[src/rtl/prio_enc_serializer.sv]
// Priority-encoding serializer: accepts an N-bit request vector and emits the
// index of every set bit, one per beat, together with popcount and an empty flag.
module prio_enc_serializer #(
  parameter int N         = 8,
  parameter bit LSB_FIRST = 1'b1,
  parameter int IDX_W     = $clog2(N),
  parameter int CNT_W     = $clog2(N + 1)
) (
  input  logic             clk,
  input  logic             rst_n,
  input  logic             en,
  input  logic             in_valid,
  output logic             in_ready,
  input  logic [N-1:0]     a,
  output logic             out_valid,
  input  logic             out_ready,
  output logic [IDX_W-1:0] d,
  output logic             last,
  output logic             zero,
  output logic [CNT_W-1:0] cnt
);

  typedef enum logic [1:0] {IDLE, SCAN, ZERO} state_e;

  state_e           state_q, state_d;
  logic [N-1:0]     pending_q, pending_d;
  logic [CNT_W-1:0] cnt_q, cnt_d;
  logic [IDX_W-1:0] cur_idx;
  logic             single;

  function automatic logic [CNT_W-1:0] popcount(input logic [N-1:0] v);
    logic [CNT_W-1:0] c;
    c = '0;
    for (int i = 0; i < N; i++) c = c + CNT_W'(v[i]);
    return c;
  endfunction

  // The last matching bit in the scan wins, so the scan direction is the
  // reverse of the emission order.
  function automatic logic [IDX_W-1:0] pick_idx(input logic [N-1:0] v);
    logic [IDX_W-1:0] idx;
    idx = '0;
    for (int i = 0; i < N; i++) begin
      if (LSB_FIRST) begin
        if (v[N-1-i]) idx = IDX_W'(N - 1 - i);
      end else begin
        if (v[i]) idx = IDX_W'(i);
      end
    end
    return idx;
  endfunction

  assign cur_idx = pick_idx(pending_q);
  assign single  = (pending_q != '0) && ((pending_q & (pending_q - N'(1))) == '0);
  assign cnt     = cnt_q;

  always_comb begin
    state_d   = state_q;
    pending_d = pending_q;
    cnt_d     = cnt_q;
    out_valid = 1'b0;
    d         = '0;
    last      = 1'b0;
    zero      = 1'b0;
    in_ready  = (state_q == IDLE) & en & rst_n;
    unique case (state_q)
      IDLE: begin
        if (in_valid && in_ready) begin
          cnt_d = popcount(a);
          if (a != '0) begin
            pending_d = a;
            state_d   = SCAN;
          end else begin
            pending_d = '0;
            state_d   = ZERO;
          end
        end
      end
      SCAN: begin
        out_valid = 1'b1;
        d         = cur_idx;
        last      = single;
        if (out_ready) begin
          pending_d = pending_q & ~(N'(1) << cur_idx);
          if (single) state_d = IDLE;
        end
      end
      ZERO: begin
        out_valid = 1'b1;
        last      = 1'b1;
        zero      = 1'b1;
        if (out_ready) state_d = IDLE;
      end
      default: state_d = IDLE;
    endcase
  end

  always_ff @(posedge clk or negedge rst_n) begin
    if (!rst_n) begin
      state_q   <= IDLE;
      pending_q <= '0;
      cnt_q     <= '0;
    end else begin
      state_q   <= state_d;
      pending_q <= pending_d;
      cnt_q     <= cnt_d;
    end
  end

endmodule
[config.mk]
export PLATFORM = ihp-sg13g2
export DESIGN_NAME = prio_enc_serializer
export DESIGN_NICKNAME = d
export VERILOG_FILES = /design/src/rtl/prio_enc_serializer.sv
export SDC_FILE = /design/constraint.sdc
export NUM_CORES = 1
export LEC_CHECK = 0
export BUFFER_PORTS_ARGS = -buffer_cell sg13g2_buf_2
export CAP_MARGIN = 10
export CELL_PAD_IN_SITES_DETAIL_PLACEMENT = 1
export CELL_PAD_IN_SITES_GLOBAL_PLACEMENT = 1
export CORE_MARGIN = 18
export CORE_UTILIZATION = 43
export CTS_CLUSTER_SIZE = 5
export DETAILED_ROUTE_END_ITERATION = 6
export HOLD_SLACK_MARGIN = 0.02
export PLACE_DENSITY_LB_ADDON = 0.1
export SYNTH_ARGS = -nofsm -noshare
export SYNTH_HDL_FRONTEND = slang
export SYNTH_SLANG_ARGS = --single-unit
[constraint.sdc]
create_clock -name clk -period 1.55 [get_ports clk]
set_input_delay 0.155 -clock clk [delete_from_list [all_inputs] [get_ports clk]]
set_output_delay 0.155 -clock clk [all_outputs]
set_load 0.01 [all_outputs]
==> metrics.yaml, run 1 <==
timing:
  fin_worst_skew_ps: 8.50
  fin_crit_sh_pct: 95.4
  relSlewSlack_pct: 89.3
  hold_viol: 0
  rsz0062_at_grt: "yes"
  setup_slack_ps: 72.1
  worst_pin_slew_ps: 268
  drv_slew: 0
  finalSetupViolations: 0
  drv_fanout: 0
  tns_ps: 0
  finalCriticalPeriod_ps: 1480
  fmax_mhz: 677
clock_tree:
  clkTransAtPathRegs_ps: 50
  clock_latency_ps: 180
  cts_tree: "done"
  numCtsBuffers: 3
  ctsRootBufferMaster: "buf_4"
  clock_path_buffers: 2
  cts.htree.levels: 1
  cts_sinks: 14
run:
  cap_violations: 0
critical_path:
  path_depth: 11
  cp-end-kind: "flip-flop"
  cp_num_buf_inv: 4
  crit_family: "compound AO/OA/AOI/OAI gates"
  cp-start-kind: "flip-flop"
  crit_top_cell: "buf_1"
  cpMaxStageDelayCell: "or4_1"
  crit_path_max_fanout: 6
  cp_data_required_time_ps: 1610
  rr_worst_depth: 11
  worst-setup-path-type: "flip-flop to flip-flop"
  cp_cell_sequence: "or4_1, nor2_2, mux2_1, a221oi_1, o21ai_1, buf_1, buf_1, buf_1, buf_1, o21ai_1, a21oi_1"
  critPathMaxStageDelay_ps: 230
  cp.arrival_ps: 1540
synth:
  yosysTopAreaCell: "dfrbpq_1"
  synth.most_common_cell: "o21ai_1"
  synthTopCellsByCount: "o21ai_1, dfrbpq_1, nor2_1, nor3_1"
  synthesis.area_um2: 2110
  synth_fp_nets: 172
  syn_area_per_cell_um2: 13.2
  synthFlopType: "dfrbpq_1"
  synth_cells: 159
  synth_top_area_share_pct: 32.6
  yosysWarnings: 1
  ys_types: 30
  synth_seq_area_share_pct: 32.6
  ys_seq_elements: 14
  synth_area_leaders: "dfrbpq_1, o21ai_1, xnor2_1, nor3_1, a21oi_1"
drt:
  initialDrtViolationCount: 113
  drt-metal2-wl_um: 2770
  drc: 0
  vias_per_cell: 6.41
  ant_nets: 0
  dr_wl_metal4_um: 222
  vias: 1294
  wl_per_cell_um: 25.5
  routed_wl_um: 5160
  first_pass_iters: 4
  dr_wl_metal3_um: 2170
cells_and_area:
  nNetsFinal: 217
  final_area_um2: 2470
  final_layout_size_suffix_gt1_share_pct: 17.8
  antenna_cells: 0
  areaGrowthSynthToFinish_pct: 17.3
  finish.utilization_pct: 52.2
  nFillCells: 365
worst_hold_path:
  whs_path_depth: 3
  min_path_type: "input port to flip-flop"
place:
  place_area_um2: 2320
  gp_congestion: 0.491
  hpwl_um: 3970
  place_ws_ps: 136
  io_buffers: 23
floorplanning:
  io_pins: 24
  die-height_um: 106
  floorplan.initialDensity_pct: 44.5
  die_w_um: 106
  rows: 18
  tap_cells: 0
  core_area_um2: 4740
  die_area_um2: 11200
global_routing:
  grt_pass1_wl_um: 8110
  grt_pass1_vias: 1283
  grt_antenna_before_repair: 0
  grt_max_degree: 9
  track_usage_pct: 6.47
  gr-total-overflow: 0
power:
  peakVddDrop_v: 0.00287
  p_leak_uw: 0.131
  p_per_area_nw_per_um2: 731
status:
  status: "finished clean"
sequential cells by signal, indices dropped and copies added, names as in the netlist:
signal,flops
cnt,4
state_q,2
pending_q,8
layer usage:
layer	share of wire [%]	track usage, %	vias to the layer above
Metal5	0	0	-
Metal4	4.3	0	0
Metal3	42	9.17	39
Metal2	54	17.8	603
Metal1	-	-	652
through the flow:
stage          hold slack, ps  power [uW]  std cells
6_report                  211        1810        202
3_5_place_dp              283        1550        185
4_1_cts                   210        1710        189
2_1_floorplan             252        1290        159
3_3_place_gp              276        1520        185
5_1_grt                   221        1930        202
worst min-delay path, stage by stage:
cell and delay (ps):
buf_2 90, nand3_1 60, o21ai_1 50
kinds of logic (layout without fill, tap and decap cells):
group,after synthesis,in the layout,synth area share [%]
multiplexers,4,4,3.53
buffers and inverters,19,62,6.55
flip-flops,14,14,32.6
AO/OA/AOI/OAI,44,44,21.0
XOR/XNOR,9,9,6.20
AND/OR/NAND/NOR,69,69,30.1
what timing repair did:
item | in CTS | in global routing
hold endpoints to repair | 0 | 0
endpoints found under the setup margin | 1 | 1
hold buffers | 0 | 0
resized for setup | 1 | 4
cloned | 0 | 0
setup buffers | 1 | 13
pin swaps | 1 | 4
path summary, 6_finish.rpt:
| check | start | endpoint | slack (ps) |
|---|---|---|---|
| max | pending_q[0] | state_q[0] | 70 |
| min | a[5] | pending_q[5] | 210 |
| max reg2reg | pending_q[0] | state_q[0] | 70 |
| min reg2reg | cnt[0] | cnt[0] | 290 |
| max in group asynchronous | rst_n | cnt[0] | 1000 |
| min in group asynchronous | rst_n | pending_q[3] | 240 |
layout by cell type (no fill, tap or decap), types with 6 or more instances in the layout:
master	instances
buf_1	24
buf_2	23
o21ai_1	20
nor3_1	13
nor2_1	12
inv_1	12
nand2_1	12
a21oi_1	11
dfrbpq_1	10
xnor2_1	9
a21o_1	7
or2_1	6
power breakdown:
group	switching, uW	internal, uW	total, uW
combinational	454	377	831
sequential	125	701	827
clock	76.9	71.6	149
total	657	1150	1810
cell type report:
cell class / count / area [um^2] / share of cell area, %
clock buffers: 3 / 43.5 / 1.76
inverters: 12 / 65.3 / 2.64
multi-input cells: 126 / 1290 / 52.1
flip-flops and latches: 14 / 693 / 28.0
repair buffers: 47 / 383 / 15.5
(Power assumes the default switching activity.)
==> inputs of run 2 (changes only) <==
- CORE_UTILIZATION: 43 -> 44
- CTS_BUF_LIST: unset -> sg13g2_buf_2
- PLACE_DENSITY: unset -> 0.87
- PLACE_DENSITY_LB_ADDON: 0.1 -> unset
==> run 2 against run 1 <==
Compared with the run above:
- register-to-register slack better by 170 ps
- largest power group is now registers
- clock power down 22%
- combinational power shrank 3.0%
- flip-flop and latch count unchanged
- non-clock buffer count decreased by 6
- die area fell by 1.5%
- worst setup slack got worse by 1.8 ps
- maximum frequency shrank 0.12%
- core utilization is 0.44 points lower
==> metrics.yaml, run 2 (synthesized netlist as in run 1, its figures left out) <==
cells_and_area:
  areaGrowthSynthToFinish_pct: 14.7
  nNetsFinal: 211  # -2.8%
  seqCellArea_um2: 693  # unchanged
  multiInputGateArea_um2: 1290  # +0.28%
  nFillCells: 358  # -1.9%
  final_area_um2: 2420  # -2.2%
  mostFrequentLayoutCells: "buf_2, o21ai_1, buf_1, nor3_1"
  top_register: "pending_q"
  final_layout_size_suffix_gt1_share_pct: 19.4  # +1.6 points
  layout_commonest_cell: "buf_2"
  largest_reg_flops: 8  # unchanged
  antenna_cells: 0  # unchanged
  finalNonFillerCells: 196  # -3.0%
power:
  p_leak_uw: 0.129  # -1.0%
  peakVddDrop_v: 0.00528  # +84%
  finalPower_uw: 1730  # -4.4%
  p_per_area_nw_per_um2: 715  # -2.2%
timing:
  hold_viol: 0  # unchanged
  finalCriticalPeriod_ps: 1480  # +1.77 ps
  worst_pin_slew_ps: 285  # +16.9 ps
  tns_ps: 0  # unchanged
  finalSetupViolations: 0  # unchanged
  relSlewSlack_pct: 88.6  # -0.67 points
  drv_fanout: 0  # unchanged
  drv_slew: 0  # unchanged
  fmax_mhz: 676  # -0.12%
  fin_worst_skew_ps: 16.6  # +8.11 ps
  fin_crit_sh_pct: 95.5  # +0.11 points
run:
  cap_violations: 0  # unchanged
global_routing:
  gr-total-overflow: 0  # unchanged
  grt_max_degree: 9  # unchanged
  track_usage_pct: 6.65  # +0.18 points
  grt_pass1_wl_um: 8180  # +0.80%
  grt_pass1_vias: 1260  # -1.8%
  grt_antenna_before_repair: 0  # unchanged
drt:
  initialDrtViolationCount: 114  # +0.88%
  drt-metal2-wl_um: 3090  # +12%
  vias_per_cell: 6.57  # +2.5%
  vias: 1287  # -0.54%
  drc: 0  # unchanged
  routed_wl_um: 5220  # +1.2%
  dr_wl_metal4_um: 282  # +27%
  ant_nets: 0  # unchanged
  wl_per_cell_um: 26.6  # +4.3%
  first_pass_iters: 4  # unchanged
  dr_wl_metal3_um: 1850  # -15%
critical_path:
  cp-start-kind: "flip-flop"
  crit_path_max_fanout: 6  # unchanged
  cp.arrival_ps: 1320  # -220 ps
  worst-setup-path-type: "flip-flop to output pin"
  crit_path_start: "pending_q[1]"
  r2r_start: "pending_q[1]"
  cp_data_required_time_ps: 1390  # -220 ps
  cp-end-kind: "output pin"
clock_tree:
  clkTransAtPathRegs_ps: 90  # +40 ps
  cts.htree.levels: 1  # unchanged
  cts_sinks: 14  # unchanged
  clock_path_buffers: 2  # unchanged
  clock_latency_ps: 190  # about the same
  cts_hold_buf: 0  # unchanged
  ctsRootBufferMaster: "buf_2"
  numCtsBuffers: 3  # unchanged
  cts_tree: "done"
place:
  io_buffers: 23  # unchanged
  gp_congestion: 0.490  # -0.26%
  hpwl_um: 4060  # +2.1%
  dp.cells: 184  # -0.54%
  place_area_um2: 2310  # -0.23%
floorplanning:
  tap_cells: 0  # unchanged
  die_w_um: 105  # -0.75%
  io_pins: 24  # unchanged
  die-height_um: 105  # -0.75%
  rows: 18  # unchanged
  die_area_um2: 11100  # -1.5%
  core_area_um2: 4670  # -1.4%
  floorplan.initialDensity_pct: 45.1  # +0.62 points
status:
  status: "finished clean"
worst_hold_path:
  worstHoldStart: "a[5]"
  min_path_type: "input port to flip-flop"
run 2: cell count changes in the layout (fill, tap and decap cells not counted), sizes merged:
cell and change:
buf -6
run 2: cell type report:
class	instances	share of cell area, %
multi-input cells	126	53.4
flip-flops and latches	14	28.7
repair buffers	41	14.1
inverters	12	2.70
clock buffers	3	1.13
run 2: what timing repair did:
action | 4_1_cts | 5_1_grt
setup buffers | 1 | 8
endpoints found under the hold margin | 0 | 0
gates resized for setup | 4 | 2
pin swaps | 1 | 0
endpoints found under the setup margin | 1 | 1
run 2: final timing paths:
path | depth (start not counted) | to | slack (ps)
max | 7 | last | 70
min | 3 | pending_q[5] | 190
max reg2reg | 8 | state_q[0] | 240
min reg2reg | 2 | cnt[0] | 290
max in group asynchronous | 2 | cnt[0] | 1020
min in group asynchronous | 1 | pending_q[2] | 210
run 2: metal layers:
layer / up-vias / GRT usage, % / part of all wire (%)
Metal1: 640 / - / -
Metal2: 594 / 20.4 / 59
Metal4: 0 / 0.135 / 5.4
Metal5: - / 0 / 0
Metal3: 53 / 7.85 / 35
run 2: stage by stage:
step / worst slack (ps) / hold WS (ps) / util (%)
floorplan: 348 / 252 / -
global placement: 207 / 273 / 49.5
detailed placement: 115 / 282 / 49.5
CTS: 12.3 / 183 / 50.4
global route: -5.41 / 212 / 51.7
finish: 70.3 / 187 / 51.7
run 2: critical path: stages, from the launching register on:
cell      delay, ps
dfrbpq_2        240
or4_1           230
nor2_2           90
mux2_1          180
a221oi_1        110
o21ai_1         100
o21ai_1         100
buf_2           100
run 2: power breakdown:
| part | internal (uW) | switching, uW | total (uW) |
|---|---|---|---|
| clock network | 39.2 | 76.2 | 116 |
| registers | 696 | 110 | 806 |
| logic | 352 | 453 | 806 |
==> inputs of run 3 (changes only) <==
==> constraint.sdc (replaced) <==
create_clock -name clk -period 1.55 [get_ports clk]
set_input_delay 0.3875 -clock clk [delete_from_list [all_inputs] [get_ports clk]]
set_output_delay 0.3875 -clock clk [all_outputs]
set_load 0.01 [all_outputs]
==> run 3 against run 2 <==
Compared with the run above:
- clock skew is 11 ps lower
- non-clock buffer count grew 4
- worst hold slack better by 110 ps
- the flow now finishes with violations (setup timing)
- largest cell class unchanged
- via count is 2.5% lower
- sequential share of layout area decreased by 0.52 points
- clock power decreased by 6%
- final area rose by 1.1%
- highest routed layer unchanged
- critical path depth unchanged
==> metrics.yaml, run 3 (synthesized netlist as in run 1, its figures left out) <==
cells_and_area:
  nNetsFinal: 215  # +1.9%
  antenna_cells: 0  # unchanged
  areaGrowthSynthToFinish_pct: 15.9
  layout_commonest_cell: "buf_2"
  top_register: "pending_q"
  largest_reg_flops: 8  # unchanged
  nFillCells: 374  # +4.5%
  final_area_um2: 2440  # +1.1%
  final_layout_size_suffix_gt1_share_pct: 17.5  # -1.9 points
  mostFrequentLayoutCells: "buf_2, buf_1, o21ai_1, nor3_1, dfrbpq_1"
global_routing:
  gr-total-overflow: 0  # unchanged
  grt_pass1_wl_um: 8340  # +1.9%
  grt_antenna_before_repair: 0  # unchanged
  track_usage_pct: 6.72  # +0.067 points
  grt_pass1_vias: 1296  # +2.9%
  grt_max_degree: 9  # unchanged
place:
  hpwl_um: 4250  # +4.7%
  io_buffers: 23  # unchanged
  gp_congestion: 0.491  # +0.29%
  place_ws_ps: -43.9  # -159 ps
  place_area_um2: 2400  # +3.7%
status:
  status: "complete, but fails checks"
  violations: "setup timing"
clock_tree:
  cts_sinks: 14  # unchanged
  cts.htree.levels: 1  # unchanged
  ctsRootBufferMaster: "buf_2"
  clock_path_buffers: 2  # unchanged
  clkTransAtPathRegs_ps: 80  # about the same
  clock_latency_ps: 170  # -20 ps
  cts_tree: "done"
  numCtsBuffers: 3  # unchanged
worst_hold_path:
  hold_path_end: "cnt[0]"
  worstHoldStart: "cnt[0]"
  whs_path_depth: 2  # -1
  min_path_type: "flip-flop to flip-flop"
floorplanning:
  core_area_um2: 4670  # unchanged
  rows: 18  # unchanged
  die_area_um2: 11100  # unchanged
  floorplan.initialDensity_pct: 45.1  # unchanged
  io_pins: 24  # unchanged
  die_w_um: 105  # unchanged
  tap_cells: 0  # unchanged
  die-height_um: 105  # unchanged
critical_path:
  worst-setup-path-type: "flip-flop to output pin"
  cp-end-kind: "output pin"
  rr_worst_depth: 9  # +1
  regToRegEndpoint: "state_q[0]"
  critPathMaxStageDelay_ps: 220  # -20 ps
  crit_path_max_fanout: 4  # -2
  cp.arrival_ps: 1300  # -20 ps
  cp-start-kind: "flip-flop"
  cp_cell_sequence: "or4_1, nor2_2, mux2_1, a221oi_1, o21ai_1, o21ai_1, buf_2"
  cpMaxStageDelayCell: "dfrbpq_2"
  reg2reg_slack_ps: 220  # -20 ps
  r2r_start: "pending_q[1]"
  cp_data_required_time_ps: 1160  # -230 ps
  crit_top_cell: "o21ai_1"
drt:
  initialDrtViolationCount: 79  # -31%
  wl_per_cell_um: 25.1  # -5.8%
  drc: 0  # unchanged
  vias_per_cell: 6.28  # -4.4%
  ant_nets: 0  # unchanged
  routed_wl_um: 5020  # -3.9%
  vias: 1255  # -2.5%
  first_pass_iters: 4  # unchanged
timing:
  hold_viol: 0  # unchanged
  drv_slew: 0  # unchanged
  finalSetupViolations: 1  # +1
  setup_slack_ps: -134  # -204 ps
  fin_worst_skew_ps: 5.53  # -11.1 ps
  fmax_mhz: 594  # -12%
  drv_fanout: 0  # unchanged
  relSlewSlack_pct: 89.5  # +0.85 points
  worst_pin_slew_ps: 264  # -21.4 ps
  finalCriticalPeriod_ps: 1680  # +204 ps
  fin_crit_sh_pct: 109  # +13 points
  rsz0062_at_grt: "yes"
power:
  p_per_area_nw_per_um2: 708  # -0.91%
  peakVddDrop_v: 0.00671  # +27%
  finalPower_uw: 1730  # +0.13%
  p_leak_uw: 0.125  # -3.2%
run:
  cap_violations: 0  # unchanged
## run 3: area by class of cell
type / instances / area [um^2] / area share (%)
timing repair buffer: 45 / 368 / 15.1
sequential: 14 / 688 / 28.2
multi-input combinational: 126 / 1290 / 53.0
inverter: 12 / 65.3 / 2.67
clock buffer: 3 / 27.2 / 1.11
## run 3: how the worst max path moves through the flow
stage,start,endpoint,slack [ps],cells after the start
3_5_place_dp,a[6],cnt[2],-40,8
4_1_cts,pending_q[1],last,-130,7
5_1_grt,pending_q[1],last,-250,7
2_1_floorplan,pending_q[2],last,120,6
6_report,pending_q[1],last,-130,7
3_3_place_gp,a[6],cnt[2],40,8
## run 3: stage by stage
stage | util, % | hold WS (ps) | setup TNS (ps) | std cells
CTS | 52.1 | 302 | -134 | 200
floorplan | - | 287 | 0 | 159
global route | 52.3 | 316 | -247 | 200
finish | 52.3 | 294 | -134 | 200
detailed placement | 51.3 | 280 | -51.1 | 196
global placement | 51.3 | 270 | 0 | 196
## run 3: layer usage
| metal | GRT usage (%) | up-vias | wire (um) |
|---|---|---|---|
| Metal5 | 0 | - | 0 |
| Metal2 | 20.1 | 581 | 3050 |
| Metal1 | - | 650 | - |
| Metal3 | 8.38 | 24 | 1870 |
| Metal4 | 0 | 0 | 96 |
## run 3: worst max-delay path, delay by kind of cell, from the launching register on
kind            cells  cell delay, ps
mux                 1             180
buf+inv             1             110
simple gates        2             290
compound gates      3             320
flops               1             220
## run 3: power by group
| group | switching [uW] | total, uW | internal [uW] |
|---|---|---|---|
| clock | 70.3 | 109 | 39.1 |
| sequential | 98.2 | 789 | 691 |
| combinational | 472 | 831 | 359 |
## run 3: what timing repair did
item,4_1_cts,5_1_grt
endpoints found under the setup margin,1,1
gates resized for setup,2,2
setup buffers,1,0
hold buffers,0,0
pin swaps,0,1
